### src/rtl/pq_pkg.sv
// pq_pkg: definitions shared by the priority-queue autotest.
//   at_state_t - autotest run states, encoded as they appear on the state output
//   lfsr_taps  - maximal-length Galois (right-shift) feedback masks for widths 4..16
//   kv_width   - width of a queue entry; an entry is {key, value}, with the key in the MSBs
package pq_pkg;

  typedef enum logic [2:0] {
    AT_IDLE  = 3'd0,
    AT_FILL  = 3'd1,
    AT_DRAIN = 3'd2,
    AT_DONE  = 3'd3,
    AT_FAIL  = 3'd4
  } at_state_t;

  localparam int KW_MIN = 4;
  localparam int KW_MAX = 16;

  function automatic int kv_width(input int kw, input int vw);
    return kw + vw;
  endfunction

  // Bit k of the mask is XORed into the register when the bit shifted out of bit 0 is 1.
  function automatic logic [KW_MAX-1:0] lfsr_taps(input int width);
    case (width)
      4:       return 16'h0009;
      5:       return 16'h0012;
      6:       return 16'h0021;
      7:       return 16'h0041;
      8:       return 16'h008E;
      9:       return 16'h0108;
      10:      return 16'h0204;
      11:      return 16'h0402;
      12:      return 16'h0829;
      13:      return 16'h100D;
      14:      return 16'h2015;
      15:      return 16'h4001;
      default: return 16'h8016;
    endcase
  endfunction

endpackage

### src/rtl/pq_autotest_if.sv
// pq_autotest_if: the client-side handshake of the priority queue.
//   full, empty, busy - queue status
//   kvo               - queue head {key, value}; valid whenever !empty
//   enq, deq          - one-cycle enqueue/dequeue strobes
//   kvi               - {key, value} to enqueue
// The master modport is the traffic generator. The slave modport is the queue.
interface pq_autotest_if
  import pq_pkg::*;
#(
  parameter int KW = 8,
  parameter int VW = 8
);
  logic                        full;
  logic                        empty;
  logic                        busy;
  logic [kv_width(KW,VW)-1:0]  kvo;
  logic                        enq;
  logic                        deq;
  logic [kv_width(KW,VW)-1:0]  kvi;

  modport master (input full, empty, busy, kvo, output enq, deq, kvi);
  modport slave  (output full, empty, busy, kvo, input enq, deq, kvi);
endinterface

### src/rtl/lfsr_n.sv
// lfsr_n: Galois right-shift LFSR of parameterised width.
//   clk  - clock
//   rst  - synchronous active-high reset; clears the register to 0
//   load - loads SEED; takes priority over enb
//   enb  - advances the register by one step
//   q    - current LFSR state
module lfsr_n #(
  parameter int               WIDTH = 8,
  parameter logic [WIDTH-1:0] TAPS  = '1,
  parameter logic [WIDTH-1:0] SEED  = 1
) (
  input  logic             clk,
  input  logic             rst,
  input  logic             load,
  input  logic             enb,
  output logic [WIDTH-1:0] q
);

  // NOTE: clocked state uses non-blocking assignments, so every register in the design samples pre-edge values.
  always_ff @(posedge clk) begin
    if (rst)       q <= '0;
    else if (load) q <= SEED;
    else if (enb)  q <= (q >> 1) ^ (q[0] ? TAPS : '0);
  end

endmodule

### src/rtl/pq_autotest.sv
// pq_autotest: self-checking fill/drain traffic generator for the priority queue.
//   clk, rst             - clock; synchronous active-high reset
//   start                - level; a run begins when start is high in IDLE
//   pq (master)          - queue handshake: full/empty/busy/kvo in, enq/deq/kvi out
//   state                - IDLE=0, FILL=1, DRAIN=2, DONE=3, FAIL=4
//   done, pass           - run finished / run finished with zero errors
//   err_count            - saturating error count
//   enq_count, deq_count - items accepted this run
// Build option: define PQ_AUTOTEST_CHECKSUM_EN to XOR-accumulate every enqueued kvi and every
// dequeued kvo. A nonzero residue at DRAIN->DONE counts as one error.
module pq_autotest
  import pq_pkg::*;
#(
  parameter int KW        = 8,
  parameter int VW        = 8,
  parameter int NUM_ITEMS = 16,
  parameter bit MIN_FIRST = 1'b1,
  parameter int LFSR_SEED = 1,
  parameter int TIMEOUT   = 1024
) (
  input  logic                 clk,
  input  logic                 rst,
  input  logic                 start,
  pq_autotest_if.master        pq,
  output logic [2:0]           state,
  output logic                 done,
  output logic                 pass,
  output logic [15:0]          err_count,
  output logic [15:0]          enq_count,
  output logic [15:0]          deq_count
);

  localparam int               IW       = (NUM_ITEMS > 1) ? $clog2(NUM_ITEMS) : 1;
  localparam int               TW       = $clog2(TIMEOUT + 1);
  localparam int               VW1      = VW + 1;
  localparam logic [16:0]      N_ITEMS  = 17'(NUM_ITEMS);
  localparam logic [VW:0]      N_VAL    = VW1'(NUM_ITEMS);
  localparam logic [TW-1:0]    TO_LAST  = TW'(TIMEOUT - 1);
  localparam logic [KW_MAX-1:0] TAPS_ALL = lfsr_taps(KW);

  at_state_t             state_q, state_d;
  logic [15:0]           enq_count_q, deq_count_q, err_count_q;
  logic [KW-1:0]         prev_key_q;
  logic                  have_prev_q;
  logic [NUM_ITEMS-1:0]  seen_q;
  logic [TW-1:0]         idle_cnt_q;
  logic [KW-1:0]         lfsr_q;

  logic                  run_init, enq_c, deq_c, err_any;
  logic                  order_bad, val_oor, seen_bad, stalled, chk_bad;
  logic [KW-1:0]         deq_key;
  logic [VW-1:0]         deq_val;
  logic [IW-1:0]         seen_idx;

  lfsr_n #(
    .WIDTH (KW),
    .TAPS  (TAPS_ALL[KW-1:0]),
    .SEED  (KW'(LFSR_SEED))
  ) u_lfsr (
    .clk  (clk),
    .rst  (rst),
    .load (run_init),
    .enb  (enq_c),
    .q    (lfsr_q)
  );

  // The key comes from the LFSR and the value is the item's sequence number, so every value is unique.
  assign pq.kvi = {lfsr_q, enq_count_q[VW-1:0]};
  assign pq.enq = enq_c;
  assign pq.deq = deq_c;

  assign deq_key   = pq.kvo[KW+VW-1:VW];
  assign deq_val   = pq.kvo[VW-1:0];
  assign seen_idx  = deq_val[IW-1:0];
  assign order_bad = have_prev_q && (MIN_FIRST ? (deq_key < prev_key_q) : (deq_key > prev_key_q));
  assign val_oor   = ({1'b0, deq_val} >= N_VAL);
  assign seen_bad  = val_oor || seen_q[seen_idx];
  assign stalled   = (idle_cnt_q >= TO_LAST);

`ifdef PQ_AUTOTEST_CHECKSUM_EN
  logic [KW+VW-1:0] chk_q;

  always_ff @(posedge clk) begin
    if (rst || run_init) chk_q <= '0;
    else if (enq_c)      chk_q <= chk_q ^ pq.kvi;
    else if (deq_c)      chk_q <= chk_q ^ pq.kvo;
  end

  assign chk_bad = (chk_q != '0);
`else
  assign chk_bad = 1'b0;
`endif

  // NOTE: every signal driven here gets a default first, so no path can leave one unassigned and infer a latch.
  always_comb begin
    state_d  = state_q;
    run_init = 1'b0;
    enq_c    = 1'b0;
    deq_c    = 1'b0;
    err_any  = 1'b0;
    unique case (state_q)
      AT_IDLE: begin
        if (start) begin
          state_d  = AT_FILL;
          run_init = 1'b1;
        end
      end
      AT_FILL: begin
        enq_c = !pq.full && !pq.busy && ({1'b0, enq_count_q} < N_ITEMS);
        if ({1'b0, enq_count_q} >= N_ITEMS) begin
          state_d = AT_DRAIN;
        end else if (pq.full) begin
          state_d = AT_DRAIN;
          err_any = 1'b1;
        end else if (stalled && !enq_c) begin
          state_d = AT_FAIL;
          err_any = 1'b1;
        end
      end
      AT_DRAIN: begin
        deq_c = !pq.empty && !pq.busy;
        if (deq_c) begin
          err_any = order_bad || seen_bad;
        end else if (pq.empty && !pq.busy) begin
          state_d = AT_DONE;
          err_any = (deq_count_q != enq_count_q) || chk_bad;
        end else if (stalled) begin
          state_d = AT_FAIL;
          err_any = 1'b1;
        end
      end
      AT_DONE, AT_FAIL: begin
        if (!start) state_d = AT_IDLE;
      end
      default: state_d = AT_IDLE;
    endcase
  end

  always_ff @(posedge clk) begin
    if (rst) state_q <= AT_IDLE;
    else     state_q <= state_d;
  end

  // NOTE: the seen bitmap is cleared by reset and again at every run start, because the duplicate check reads it.
  always_ff @(posedge clk) begin
    if (rst || run_init) begin
      enq_count_q <= '0;
      deq_count_q <= '0;
      err_count_q <= '0;
      prev_key_q  <= '0;
      have_prev_q <= 1'b0;
      seen_q      <= '0;
      idle_cnt_q  <= '0;
    end else begin
      if (enq_c) enq_count_q <= enq_count_q + 16'd1;
      if (deq_c) begin
        deq_count_q <= deq_count_q + 16'd1;
        prev_key_q  <= deq_key;
        have_prev_q <= 1'b1;
        if (!val_oor) seen_q[seen_idx] <= 1'b1;
      end
      // Several errors in one cycle count once. The count sticks at all-ones.
      if (err_any && (err_count_q != 16'hFFFF)) err_count_q <= err_count_q + 16'd1;
      if ((state_q == AT_FILL || state_q == AT_DRAIN) && !(enq_c || deq_c))
        idle_cnt_q <= idle_cnt_q + TW'(1);
      else
        idle_cnt_q <= '0;
    end
  end

  assign state     = state_q;
  assign done      = (state_q == AT_DONE) || (state_q == AT_FAIL);
  assign pass      = (state_q == AT_DONE) && (err_count_q == 16'd0);
  assign err_count = err_count_q;
  assign enq_count = enq_count_q;
  assign deq_count = deq_count_q;

endmodule

### src/flat_wrapper.sv
// flat-port wrapper written by rule: the top's interface ports become plain ports
module pq_autotest_flat import pq_pkg::*;
#(
  parameter int KW        = 8,
  parameter int VW        = 8,
  parameter int NUM_ITEMS = 16,
  parameter bit MIN_FIRST = 1'b1,
  parameter int LFSR_SEED = 1,
  parameter int TIMEOUT   = 1024
)
  (clk, rst, start, state, done, pass, err_count, enq_count, deq_count, pq_full, pq_empty, pq_busy, pq_kvo, pq_enq, pq_deq, pq_kvi);
  pq_autotest_if #(.KW(KW), .VW(VW)) pq_i ();
  input  logic clk;
  input  logic rst;
  input  logic start;
  output logic [2:0] state;
  output logic done;
  output logic pass;
  output logic [15:0] err_count;
  output logic [15:0] enq_count;
  output logic [15:0] deq_count;
  input wire logic [$bits(pq_i.full)-1:0] pq_full;
  input wire logic [$bits(pq_i.empty)-1:0] pq_empty;
  input wire logic [$bits(pq_i.busy)-1:0] pq_busy;
  input wire logic [$bits(pq_i.kvo)-1:0] pq_kvo;
  output wire logic [$bits(pq_i.enq)-1:0] pq_enq;
  output wire logic [$bits(pq_i.deq)-1:0] pq_deq;
  output wire logic [$bits(pq_i.kvi)-1:0] pq_kvi;
  assign pq_i.full = pq_full;
  assign pq_i.empty = pq_empty;
  assign pq_i.busy = pq_busy;
  assign pq_i.kvo = pq_kvo;
  assign pq_enq = pq_i.enq;
  assign pq_deq = pq_i.deq;
  assign pq_kvi = pq_i.kvi;
  pq_autotest #(.KW(KW), .VW(VW), .NUM_ITEMS(NUM_ITEMS), .MIN_FIRST(MIN_FIRST), .LFSR_SEED(LFSR_SEED), .TIMEOUT(TIMEOUT)) u_core (.clk(clk), .rst(rst), .start(start), .pq(pq_i), .state(state), .done(done), .pass(pass), .err_count(err_count), .enq_count(enq_count), .deq_count(deq_count));
endmodule
### config.mk
export PLATFORM = asap7
export DESIGN_NAME = pq_autotest_flat
export DESIGN_NICKNAME = d
export VERILOG_FILES = /design/src/rtl/pq_pkg.sv /design/src/rtl/pq_autotest_if.sv /design/src/rtl/lfsr_n.sv /design/src/rtl/pq_autotest.sv /design/src/flat_wrapper.sv
export SDC_FILE = /design/constraint.sdc
export NUM_CORES = 1
export LEC_CHECK = 0
export ABC_AREA = 1
export BUFFER_PORTS_ARGS = -buffer_cell BUFx4_ASAP7_75t_R
export CAP_MARGIN = 30
export CELL_PAD_IN_SITES_DETAIL_PLACEMENT = 1
export CELL_PAD_IN_SITES_GLOBAL_PLACEMENT = 1
export CORE_UTILIZATION = 41
export CORNER = TC
export CTS_CLUSTER_SIZE = 10
export DETAILED_ROUTE_END_ITERATION = 8
export PLACE_DENSITY = 0.8
export RECOVER_POWER = 25
export SLEW_MARGIN = 10
export SYNTH_ARGS = -nofsm -noshare
export SYNTH_HDL_FRONTEND = slang
export SYNTH_SLANG_ARGS = --single-unit
### constraint.sdc
# times in ps, capacitances in fF
create_clock -name clk -period 305 [get_ports clk]
set_input_delay 15.25 -clock clk [delete_from_list [all_inputs] [get_ports clk]]
set_output_delay 15.25 -clock clk [all_outputs]
set_load 1 [all_outputs]
# Word level (Yosys, flattened, before mapping)
# Index checks and enable logic that the tools add are counted.
dict set report word_totals {
  ff_bits 95
  input_bits 22
  output_inout_bits 71
  wordCells 92
}
dict set report op_classes {
  n_addsub 4
  n_lt_le_gt_ge 7
  n_eq_ne 11
  mux 27
  bitwise_logic 4
  reduce_logical 29
}
# cell n
set ops {}
lappend ops {{$add 16x1->16 const B} 3}
lappend ops {{$mux 3} 8}
lappend ops {{$ge 16x5->1 const B} 1}
lappend ops {{$logic_not 16->1} 1}
lappend ops {{$lt 16x5->1 const B} 1}
lappend ops {{$ne 16x16->1} 1}
lappend ops {{$ne 16x16->1 const B} 1}
lappend ops {{$or 16x16->16} 1}
lappend ops {{$mux 1} 14}
lappend ops {{$pmux 3 s4} 1}
lappend ops {{$add 11x1->11 const B} 1}
lappend ops {{$ge 11x10->1 const B} 1}
lappend ops {{$logic_and 1x1->1} 10}
lappend ops {{$ge 8x5->1 const B} 1}
lappend ops {{$lt 8x8->1} 1}
lappend ops {{$mux 8} 1}
lappend ops {{$xor 7x8->8} 1}
lappend ops {{$eq 3x2->1 const B} 2}
lappend ops {{$logic_or 1x1->1} 6}
lappend ops {{$ne 2x2->1 const B} 3}
lappend ops {{$reduce_or 2->1} 3}
lappend ops {{$logic_not 1->1} 5}
lappend ops {{$lt 4x5->1 const B} 1}
lappend ops {{$reduce_and 5->1} 1}
lappend ops {{12 further kinds} 13}

# Depth between registers and ports, before layout
# Gate-level depths: netlist (run 1).
dict set report depth {
  ltp_word 10
  ltp_mapped 13
  mapped_depth_nobuf 11
}

# Hierarchy
# From an unflattened synthesis (run 1), not the netlist that was laid out.
dict set report unflattened {
  cells_unflattened 669
  hier_area_um2 83.864
}
# mod n_inst cells_per_inst area_each_um2 seq_area_each_um2
set modules_own_cells {}
lappend modules_own_cells {pq_autotest 1 623 77.682 25.369}
lappend modules_own_cells {lfsr_n 1 46 6.182 2.333}

# Worst setup path after synthesis (run 1)
# OpenSTA, ideal clock, no wires.
dict set report synth_path {
  path_kind {register -> register}
  startpoint {reg u_core.err_count_q[0], in the netlist u_core.err_count[0]}
  endpoint {reg u_core.err_count_q[3], in the netlist u_core.err_count[3]}
  setup_time_ps 6.5
  arrival_ps 333.9
  t_required_ps 298.5
  slack_ps -35.4
  stages_incl_launch_ff 11
  n_path_buf 1
  period_less_slack_ps 340.4
  cell_sequence {DFFHQNx1 -> NOR2x2 -> NAND2x2 -> NOR3x2 -> NAND3x2 -> NOR3x2 -> NAND3x2 -> OAI21x1 -> BUFx12f -> OAI21x1 -> NOR2x2}
}
dict set report synth_between {
  elab_chain_cells 2
  elab_cells_between_ends 3
  classes_between {1 x add/sub; 1 x eq/ne; 1 x reduce/logical}
}
# element line
set synth_lines {}
lappend synth_lines {{start, declared} pq_autotest.sv:42} ;# logic [15:0] enq_count_q, deq_count_q, err_count_q;
lappend synth_lines {{start signal, assigned} pq_autotest.sv:163} ;# if (err_any && (err_count_q != 16'hFFFF)) err_count_q <= err_count_q + 16'd1;
lappend synth_lines {{branches (longest 2 deep; another with $add 16x1->16)} -}
# Parallel ways; which one is timed is not known.
# A chain may end at the register's enable or synchronous reset.

# Worst setup path after layout (run 1)
dict set report layout_path {
  startpoint {reg u_core.enq_count_q[7], in the netlist u_core.enq_count[7]}
  endpoint {reg u_core.err_count_q[0], in the netlist u_core.err_count[0]}
}
dict set report layout_between {
  elab_chain_cells 9
  elab_cells_between_ends 13
  classes_between {2 x order compare; 1 x eq/ne; 6 x mux; 4 x reduce/logical}
}
# element line
set layout_lines {}
lappend layout_lines {{start, declared} pq_autotest.sv:42}
lappend layout_lines {{start signal, assigned} pq_autotest.sv:155} ;# if (enq_c) enq_count_q <= enq_count_q + 16'd1;
lappend layout_lines {{$lt 16x5->1} pq_autotest.sv:109} ;# enq_c = !pq.full && !pq.busy && ({1'b0, enq_count_q} < N_ITEMS);
lappend layout_lines {{$logic_and 1x1->1} pq_autotest.sv:109}
lappend layout_lines {{$logic_not 1->1} pq_autotest.sv:115} ;# end else if (stalled && !enq_c) begin
lappend layout_lines {{$logic_and 1x1->1} pq_autotest.sv:115}
lappend layout_lines {{$mux 1} pq_autotest.sv:115}
lappend layout_lines {{$mux 1} pq_autotest.sv:112} ;# end else if (pq.full) begin
lappend layout_lines {{$mux 1} pq_autotest.sv:110} ;# if ({1'b0, enq_count_q} >= N_ITEMS) begin
lappend layout_lines {{$pmux 1 s2 (*)} pq_autotest.sv:101} ;# unique case (state_q)
lappend layout_lines {{$logic_and 1x1->1 (*)} pq_autotest.sv:163}
# Every way passes the cells marked *; elsewhere a longest branch is shown, timed or not.

==> metrics.md, run 1 <==
| Metric | Value |
|---|---|
| Status | finished, violations left |
| Failing checks | negative setup slack |
| Startpoint Class | flip-flop |
| Period utilization | 101% |
| Final Non-Filler Cells | roughly 960 |
| Antenna diodes | 0 |
| RePlAce Congestion | 0.549 |
| Num CTS Buffers | 9 |
| Die ar. | between 200 and 300 sq um |
| Total power draw | roughly 0.0009 W |
| Tot GR Track Use | about 8.6% |
| Initial drt markers | a little under 100 |
| Static leakage | approximately 110 nW |
| Dpl cells | slightly above 900 |
| Routed Wire Length | about 1.8 mm |
| Max-Cap Viols | 0 |
| DP HPWL | 1.46 mm |
| PortBufs | about 90 |
| FF-to-FF path depth | 11 |
| First-pass GRT wire length | roughly 3 mm |
| Critical Path Fanout Max | 8 |
| Bufs on Longest Clock Path | 2 |
| Finish-stage setup viols | 7 |
| Worst EP required | about 360 ps |
| Crit path DAT | between 300 and 400 ps |
| Final critical-path required period | about 300 ps |
| Syn_nets | 700 |
| Setup TNS | -11.5 ps |
| Fillers | approximately 1400 |
| Synth-to-layout area growth | 25.0% |
| Vias per cell | ~6.5 |
| TritonCTS clock tree | built |
| Yosys top cell by area | DFFHQNx1 |
| Hold WC Path Type | in2reg |
| Clock sink count | 95 |
| F_max | 3240 MHz |
| Power Density | ~8700 nW/um^2 |
| Vias in the first global route | between 6000 and 7000 |
| Mapped Area | approximately 84 sq um |
| Element type at the critical path end | flip-flop |
| Synth Register Bits | 95 |
| Synth cell types | 34 |
| CTS HTree Levels | 3 |
| Worst Max-Slew Pin Slew | 106 ps |
| Worst-Skew Late Latency | ~67 ps |
| Share of layout cells above drive strength 1 | around two fifths |
| Drt wl/cell | slightly below 2 um |
| Hold slack | around 7.4 ps |
| CTS clock-pin slew for the worst setup and hold paths | between 20 and 30 ps |
| Placed cell area | around 100 sq um |
| Setup WS post-layout | -3.39 ps |
| Global route overflow | 0 |
| Max VDD drop | around 0.0025 V |
| Synthesized area per cell | roughly 0.12 sq um |
| Post-route cell area | between 100 and 150 sq um |
| Synth Instances | ~680 |
| Area of the core | around 200 sq um |
| Max-slew violations | 0 |
| Die width | approximately 16 um |
| Die Y | ~16 um |
| Post-synthesis sequential area ratio | between 30% and 40% |
| Largest net degree at the start of global routing | 26 |
| Slew HR | approximately two thirds |
| Yosys warns | 1 |
| Worst clock skew | a little under 5 ps |
| Commonest non-fill, non-tap cell in the layout | BUFx4 |
| CTS root buffer | BUFx4 |
| Synth area leaders | DFFHQNx1 33%, AOI21x1 9.3%, NOR2x1 7.1% |
| Most frequent cells in the layout | 100 x BUFx4, 97 x INVx1, 93 x DFFHQNx1 |
| Starting density of the core | around two fifths |
| Final hold viol count | 0 |
| DR vias | approximately 6200 |
| RSZ-0062 raised after global routing | yes |
| Num rows | 52 |
| Hold path cells | 4 |
| Final net count | approximately 870 |
| DRT Pass-1 Iters | 3 |
| Num ports | 93 |
| Crit Path Class | reg2reg |
| Synth top area share | 33.0% |
| DRC errors left | 0 |
| Post-route ant nets | 0 |
-- cell usage after synthesis --
cell type,instances
AND2x2,31
AND3x1,31
AND4x1,10
AND5x1,3
AO21x1,17
AO22x1,7
AO32x1,1
AOI211x1,1
AOI21x1,67
AOI22x1,1
BUFx12f,1
BUFx2,25
BUFx3,3
DFFHQNx1,95
INVx1,98
INVx2,3
INVx4,1
MAJx2,2
NAND2x1,56
NAND2x2,9
NAND3x1,10
NAND3x2,2
NOR2x1,68
NOR2x2,3
NOR3x1,6
NOR3x2,2
OA21x2,22
OAI21x1,32
OAI22x1,2
OR2x2,7
OR3x1,19
OR4x1,1
XNOR2x2,19
XOR2x2,23
-- stage by stage --
step | worst slack, ps | util, %
2_1_floorplan | -26.4 | -
3_3_place_gp | 2.01 | 50.2
3_5_place_dp | -4.17 | 50.2
4_1_cts | -1.30 | 52.1
5_1_grt | -12.0 | 52.5
6_report | -3.39 | 52.5
-- registers in the layout (all words and copies together), names as in the netlist --
register            flops
u_core.prev_key_q       8
u_core.u_lfsr.q         8
u_core.seen_q          16
u_core.have_prev_q      1
u_core.enq_count       16
u_core.state            3
u_core.err_count       16
u_core.idle_cnt_q      11
u_core.deq_count       16
-- report_power, final --
| part | leakage [nW] | internal, W | switching [W] |
|---|---|---|---|
| Sequential | 20.9 | 0.000387 | 0.0000103 |
| Combinational | 88.5 | 0.000123 | 0.000153 |
| Clock | 2.52 | 0.000116 | 0.000125 |
| Total | 112 | 0.000626 | 0.000288 |
-- worst paths after layout --
kind / end / from / slack [ps]
worst min register to register: u_core.seen_q[8] / u_core.seen_q[8] / 55
worst max register to register: u_core.err_count[0] / u_core.enq_count[7] / -3
worst min-delay path: u_core.seen_q[3] / pq_kvo[2] / 7
worst max-delay path: u_core.err_count[0] / u_core.enq_count[7] / -3
-- layout make-up --
cell class | count | area, sq um | share of cell area (%)
Multi-Input combinational cell | 452 | 49.7 | 47.3
Inverter | 102 | 4.56 | 4.35
Tap cell | 104 | 3.03 | 2.89
Clock buffer | 14 | 1.87 | 1.78
Timing Repair Buffer | 190 | 18.1 | 17.2
Sequential cell | 95 | 27.7 | 26.4
Clock inverter | 1 | 0.0729 | 0.0694
-- what timing repair did --
action / 4_1_cts / 5_1_grt
pin swaps: 13 / 19
setup endpoints to repair: 13 / 27
hold buffers: 18 / 1
resized for setup: 4 / 10
cloned: 1 / 0
hold endpoints to repair: 12 / 1
setup buffers: 5 / 6
-- cells by family (layout without fill, tap and decap cells) --
| logic type | count (synthesis) | in the layout | share of synthesized area [%] |
|---|---|---|---|
| DFF | 95 | 95 | 33.0 |
| adders and majority gates | 2 | 2 | 0.312 |
| xor gates and xnor gates | 42 | 42 | 8.02 |
| and+or+nand+nor | 258 | 258 | 30.3 |
| buffers and inverters | 131 | 307 | 8.21 |
| AOI/OAI and AO/OA | 150 | 150 | 20.1 |
-- layer usage --
layer  vias up  GRT usage, %  routed length (um)
M5           0          2.48                  65
M2        3448          18.3                 717
M6           0             0                   0
M1        2511             -                   -
M7           -             0                   0
M3         202          18.7                 961
M4          63          2.27                  98
-- worst max-delay path: stages, from the launching register on --
cell and delay, ps:
DFFHQNx1 69, XNOR2x2 45, AND2x2 22, NAND2x1 11, NOR2x1 14, NAND2x1 17, AOI21x1 12, OAI21x1 21
OAI21x1 20, BUFx6f 28, AND2x2 25, NOR2x1 10
No activity file was read; power rests on OpenSTA's default activity.
==> run 2, diff against run 1 <==
- GPL_TIMING_DRIVEN: unset -> 0
==> run 2 against run 1 <==
Net effect: the run still ends with negative setup slack unresolved; sequential cell count did not move; clock skew down 0.15 ps; register-to-register slack got worse by 10 ps; sequential power hardly changed; wire length is 0.11% lower; critical endpoint is now u_core.err_count[6]; largest cell class unchanged; largest power group unchanged.
==> metrics.md, run 2 (synthesized netlist as in run 1, its figures left out) <==
| Metric | Value |
|---|---|
| First-pass GRT wire length | 2.93 mm (-1.7%) |
| Num ports | 93 (unchanged) |
| DR vias | 6084 (-2.2%) |
| Commonest non-fill, non-tap cell in the layout | BUFx4 |
| RePlAce Congestion | 0.551 (+0.24%) |
| Drt wl/cell | 1.94 um (+0.73%) |
| Power Density | 8760 nW/um^2 (+0.73%) |
| Startpoint Class | flip-flop |
| Power Internal | 0.000629 W (+0.54%) |
| Slowest-stage cell, CP | DFFHQNx1 |
| CTS HTree Levels | 3 (unchanged) |
| Static leakage | 111 nW (-0.92%) |
| Finish-stage setup viols | 17 (+10) |
| Initial drt markers | 97 (-1.0%) |
| Num CTS Buffers | 9 (unchanged) |
| Gate power share | 30.8% (+0.6 points) |
| Worst clock skew | 4.77 ps (-0.149 ps) |
| Flop pwr share | 43.2% (-0.2 points) |
| DRT Pass-1 Iters | 3 (unchanged) |
| Hold path cells | 4 (unchanged) |
| Dpl cells | 872 (-4.4%) |
| M3 Routed Length | 941 um (-2.1%) |
| Max-slew violations | 0 (unchanged) |
| Vias in the first global route | 6177 (-1.4%) |
| Min-delay src | pq_kvo[2] |
| R2R Path End | u_core.err_count[6] |
| Most frequent cells in the layout | 98 x BUFx4, 97 x INVx1, 91 x DFFHQNx1 |
| Total power draw | 0.000919 W (+0.63%) |
| Post-route ant nets | 0 (unchanged) |
| Die width | 16.3 um (unchanged) |
| Final net count | 864 (-0.92%) |
| Worst-Skew Late Latency | 67 ps (about the same) |
| F_max | 3140 MHz (-3.2%) |
| Num rows | 52 (unchanged) |
| Period utilization | 104% (+3.4 points) |
| Max-Cap Viols | 0 (unchanged) |
| Crit path largest cell delay | 66 ps (-3 ps) |
| Clock sink count | 95 (unchanged) |
| Max VDD drop | 0.00218 V (-12%) |
| DR WL M4 | 105 um (+7.1%) |
| Tot GR Track Use | 8.54% (-0.10 points) |
| FF-to-FF path depth | 12 (+1) |
| Worst setup slack after placement | -57.2 ps (-53.0 ps) |
| Hold slack | 7.47 ps (+0.0976 ps) |
| Hold path endpoint | u_core.seen_q[2] |
| Final hold viol count | 0 (unchanged) |
| CTS root buffer | BUFx4 |
| Final Non-Filler Cells | 950 (-0.84%) |
| DP HPWL | 1.42 mm (-2.9%) |
| Hold WC Path Type | in2reg |
| Status | finished, violations left |
| Worst Max-Slew Pin Slew | 79.9 ps (-26.0 ps) |
| PortBufs | 90 (-2.2%) |
| Worst EP required | 358 ps (-2 ps) |
| Final critical-path required period | 319 ps (+10.3 ps) |
| CTS clock-pin slew for the worst setup and hold paths | 28 ps (about the same) |
| Vias per cell | 6.40 (-1.4%) |
| DRC errors left | 0 (unchanged) |
| Slew HR | 75.0% (+8.1 points) |
| Routed M2 length | 734 um (+2.4%) |
| Global route overflow | 0 (unchanged) |
| Crit Path Class | reg2reg |
| Crit path DAT | 372 ps (+8 ps) |
| Routed Wire Length | 1.84 mm (-0.11%) |
| Critical Path Fanout Max | 6 (-2) |
| Sw frac | 31.5% (+0.065 points) |
| Die ar. | 266 sq um (unchanged) |
| Antenna diodes | 0 (unchanged) |
| R2r setup slk | -14 ps (-10 ps) |
| Sw Pwr | 0.000290 W (+0.84%) |
| Largest net degree at the start of global routing | 15 (-42%) |
| Element type at the critical path end | flip-flop |
| Die Y | 16.3 um (unchanged) |
| Worst r2r src | u_core.enq_count[15] |
| Area of the core | 200 sq um (unchanged) |
| TritonCTS clock tree | built |
| Setup WS post-layout | -13.7 ps (-10.3 ps) |
| Failing checks | negative setup slack |
| Crit-path cells | BUFx3, XNOR2x2, AND2x2, NAND2x1, NOR2x1, NAND2x1, AOI21x1, OAI21x1, OAI21x1, BUFx6f, AND2x2, NOR2x1 |
| Final Util | 52.4% (about the same) |
| Clock power frac | 26.0% (-0.3 points) |
| Synth-to-layout area growth | 24.8% (about the same) |
| RSZ-0062 raised after global routing | yes |
| Share of layout cells above drive strength 1 | 40.1% (+0.38 points) |
| Starting density of the core | 42.0% (unchanged) |
| Bufs on Longest Clock Path | 2 (unchanged) |
==> run 2: changes by cell type in the layout (fill, tap and decap cells not counted), sizes merged <==
cell  before  now
BUF      204  196
==> run 2: worst max-delay path, delay by kind of cell (launching register included) <==
family | cells | cell delay, ps
XOR/XNOR | 1 | 36
AND/OR/NAND/NOR | 6 | 97
buffers and inverters | 2 | 49
flip-flops | 1 | 66
AO/OA/AOI/OAI | 3 | 55
==> run 2: worst max path at each step <==
stage | start | to | slack, ps | cells past startpoint
global placement | u_core.err_count[1] | u_core.err_count[3] | -51 | 10
CTS | u_core.idle_cnt_q[1] | u_core.err_count[3] | -11 | 12
finish | u_core.enq_count[15] | u_core.err_count[6] | -14 | 12
global route | u_core.idle_cnt_q[1] | u_core.err_count[1] | -23 | 13
floorplan | u_core.err_count[1] | u_core.err_count[3] | -26 | 10
detailed placement | u_core.err_count[1] | u_core.err_count[3] | -57 | 10
==> run 2: stage by stage <==
step | instance area (sq um) | setup TNS [ps]
after CTS | 103 | -98.8
after floorplan | 84.1 | -315
after global placement | 96.3 | -1233
after detailed placement | 96.3 | -1431
after global routing | 105 | -347
final | 105 | -144
==> run 2: power by group through the flow <==
stage	clock network (W)	logic (W)	registers [W]
after floorplan	0	0.000181	0.000417
after global placement	0	0.000234	0.000419
after detailed placement	0	0.000238	0.000419
after CTS	0.000242	0.000274	0.000398
after global routing	0.000253	0.000297	0.000398
final	0.000239	0.000283	0.000398
==> run 2: what timing repair did <==
item / 4_1_cts / 5_1_grt
pin swaps: 12 / 23
setup endpoints to repair: 68 / 43
endpoints found under the hold margin: 12 / 1
setup buffers: 33 / 10
hold buffers: 19 / 1
resized for setup: 18 / 21
==> run 2: final cells by class <==
class	count	area (sq um)
inverters	102	4.56
flip-flops and latches	95	27.8
plain buffers	29	2.52
repair buffers	153	14.8
well taps	104	3.03
fillers	1396	95.3
multi-input cells	452	50.3
clock buffers	14	1.87
clock inverters	1	0.0729
==> run 2: per-layer routing <==
layer  vias up  share of wire [%]  global-route usage [%]
M2        3323                 40                    18.5
M3         207                 51                    18.4
M6           0                  0                       0
M7           -                  0                       0
M5           0                3.2                    2.31
M4          61                5.7                    2.09
M1        2493                  -                       -
==> run 3, diff against run 2 <==
- CORE_UTILIZATION: 41 -> 46
- PLACE_DENSITY: 0.8 -> 0.85
- SYNTH_HIERARCHICAL: unset -> 1
- SYNTH_MINIMUM_KEEP_SIZE: unset -> 0
- clock period: 305 -> 355 ps (I/O delays scaled with it)
==> run 3 against run 2 <==
Net effect: the flow now finishes without violations; non-clock buffer count down 29; clock skew down 0.13 ps; sequential power down 12%; worst hold slack worse by 4.2 ps; critical endpoint is now u_core/seen_q[13]; highest routed layer unchanged.
==> metrics.md, run 3 <==
| Metric | Value |
|---|---|
| Routed Wire Length | 1.78 mm (-3.2%) |
| Max VDD drop | 0.00299 V (+37%) |
| Die Y | 15.5 um (-5.0%) |
| Bufs on Longest Clock Path | 2 (unchanged) |
| TritonCTS clock tree | built |
| Antenna diodes | 0 (unchanged) |
| Synth-to-layout area growth | 21.2% |
| Crit Path Class | reg2reg |
| Initial drt markers | 92 (-5.2%) |
| Worst EP required | 407 ps (+49 ps) |
| Num ports | 93 (unchanged) |
| Most frequent cells in the layout | 99 x BUFx4, 94 x DFFHQNx1, 89 x INVx1 |
| Status | complete, no violations |
| Worst-Skew Late Latency | 67 ps (about the same) |
| DRT Pass-1 Iters | 3 (unchanged) |
| Dpl cells | 857 (-1.7%) |
| Area of the core | 178 sq um (-11%) |
| Final Non-Filler Cells | 908 (-4.4%) |
| Async SR Flop Fraction | 0% (unchanged) |
| Post-route ant nets | 0 (unchanged) |
| PortBufs | 90 (unchanged) |
| Tot GR Track Use | 9.12% (+0.58 points) |
| Critical Path Fanout Max | 10 (+4) |
| Crit path DAT | 397 ps (+25 ps) |
| RePlAce Congestion | 0.573 (+4.1%) |
| Largest net degree at the start of global routing | 16 (+1) |
| Synth area leaders | DFFHQNx1 33%, NAND2x1 8.0%, XOR2x2 7.3% |
| Worst Max-Slew Pin Slew | 70.6 ps (-9.35 ps) |
| DR vias | 5879 (-3.4%) |
| Power Density | 8220 nW/um^2 (-6.2%) |
| CTS HTree Levels | 3 (unchanged) |
| Synthesized area per cell | 0.125 sq um (+1.2%) |
| Clock sink count | 95 (unchanged) |
| Synth top area share | 33.0% (+0.063 points) |
| Final hold viol count | 0 (unchanged) |
| Max-Cap Viols | 0 (unchanged) |
| F_max | 2900 MHz (-7.6%) |
| Drt wl/cell | 1.96 um (+1.3%) |
| Yosys top cell by area | DFFHQNx1 |
| Mapped Area | 83.9 sq um (-0.19%) |
| First-pass GRT wire length | 2.87 mm (-1.9%) |
| Vias per cell | 6.47 (+1.1%) |
| Startpoint Class | flip-flop |
| Global route overflow | 0 (unchanged) |
| Starting density of the core | 47.1% (+5.2 points) |
| Final critical-path required period | 345 ps (+26.4 ps) |
| Synth Register Bits | 95 (unchanged) |
| Hold slack | 3.24 ps (-4.23 ps) |
| Most used DFF post-synth | DFFHQNx1 |
| Max-slew violations | 0 (unchanged) |
| Num CTS Buffers | 9 (unchanged) |
| DP HPWL | 1.37 mm (-3.2%) |
| Die ar. | 240 sq um (-9.7%) |
| CTS clock-pin slew for the worst setup and hold paths | 29 ps (about the same) |
| CTS root buffer | BUFx4 |
| Post-synthesis sequential area ratio | 33.0% (+0.063 points) |
| Syn_nets | 691 (-1.3%) |
| Finish-stage setup viols | 0 (-17) |
| Final net count | 827 (-4.3%) |
| Commonest non-fill, non-tap cell in the layout | BUFx4 |
| Static leakage | 106 nW (-4.7%) |
| Yosys warns | 34 (+33) |
| DRC errors left | 0 (unchanged) |
| Final Util | 57.1% (+4.7 points) |
| Num rows | 49 (-5.8%) |
| R2r setup slk | 10 ps (+24 ps) |
| Fillers | 1315 (-5.8%) |
| Share of layout cells above drive strength 1 | 37.9% (-2.2 points) |
| Footprint of the multi-input gates | 49.5 sq um (-1.5%) |
| Synth Instances | 669 (-1.3%) |
| Vias in the first global route | 5997 (-2.9%) |
| Element type at the critical path end | flip-flop |
| Worst clock skew | 4.64 ps (-0.133 ps) |
| Most numerous cell in the Yosys netlist | DFFHQNx1 |
| Synth cell types | 32 (-5.9%) |
| Area occupied by registers | 27.7 sq um (-0.16%) |
| Die width | 15.5 um (-5.0%) |
| Slew HR | 77.9% (+2.9 points) |
| Hold WC Path Type | in2reg |
| Commonest cells in the netlist | 95 x DFFHQNx1, 90 x INVx1, 77 x NAND2x1 |
| Period utilization | 97.2% (-7.3 points) |
## run 3: cell types whose count changed after synthesis, moves of 13 or more
cell / change
XNOR2x2: -15
XOR2x2: +15
NAND3x1: +15
NAND2x1: +21
OAI21x1: -13
AOI21x1: -16
## run 3: repair_timing
item	4_1_cts	5_1_grt
setup buffers	7	14
gates resized for setup	5	6
pin swaps	0	7
hold endpoints to repair	12	0
endpoints found under the setup margin	46	51
hold buffers	13	0
cloned	1	0
## run 3: final timing paths
| check | depth (start not counted) | to | from |
|---|---|---|---|
| hold reg to reg | 1 | u_core/seen_q[6] | u_core/seen_q[6] |
| setup reg to reg | 8 | u_core/seen_q[13] | u_core/state[1] |
| setup / recovery | 8 | u_core/seen_q[13] | u_core/state[1] |
| hold / removal | 4 | u_core/u_lfsr/q[0] | start |
## run 3: area by class of cell
type                       instances  area share (%)
buffer                            28            2.43
clock buffer                      15            2.35
clock inverter                     1           0.100
inverter                          96            4.38
multi-input combinational        450            48.7
sequential                        95            27.3
tap                               98            2.81
timing repair buffer             125            11.9
## run 3: where the power goes
group | switching [W] | internal [W] | total [W]
registers | 0.0000141 | 0.000335 | 0.000349
clock network | 0.000113 | 0.000135 | 0.000247
logic | 0.000141 | 0.0000979 | 0.000239
## run 3: logic make-up after synthesis
family                     count (synthesis)  synth area share, %
buffers and inverters                    124                 8.19
adders and majority gates                  2                0.313
and+or+nand+nor                          299                 36.0
AOI/OAI and AO/OA                        107                 14.4
xor gates and xnor gates                  42                 8.03
DFF                                       95                 33.0
## run 3: per-layer routing
metal	routed length (um)	up-vias	track usage, %
M1	-	2383	-
M2	733	3221	20.5
M3	905	220	19.1
M4	93	55	1.96
M5	50	0	2.51
M6	0	0	0
M7	0	-	0
## run 3: through the flow
| step | setup TNS (ps) | setup WS (ps) | total power [W] | instance area (sq um) |
|---|---|---|---|---|
| 2_1_floorplan | -0.416 | -0.208 | 0.000537 | 83.9 |
| 3_3_place_gp | -384 | -26.1 | 0.000584 | 95.9 |
| 3_5_place_dp | -477 | -30.4 | 0.000588 | 95.9 |
| 4_1_cts | -143 | -12.4 | 0.000835 | 100 |
| 5_1_grt | -12.3 | -1.78 | 0.000861 | 102 |
| 6_report | 0 | 9.96 | 0.000835 | 102 |
## run 3: worst max-delay path: stages (launching register included)
cell	delay, ps
DFFHQNx1	68
INVx1	24
AND3x1	45
AND3x2	49
INVx2	22
OR2x2	36
BUFx2	36
OR3x1	35
AOI21x1	13
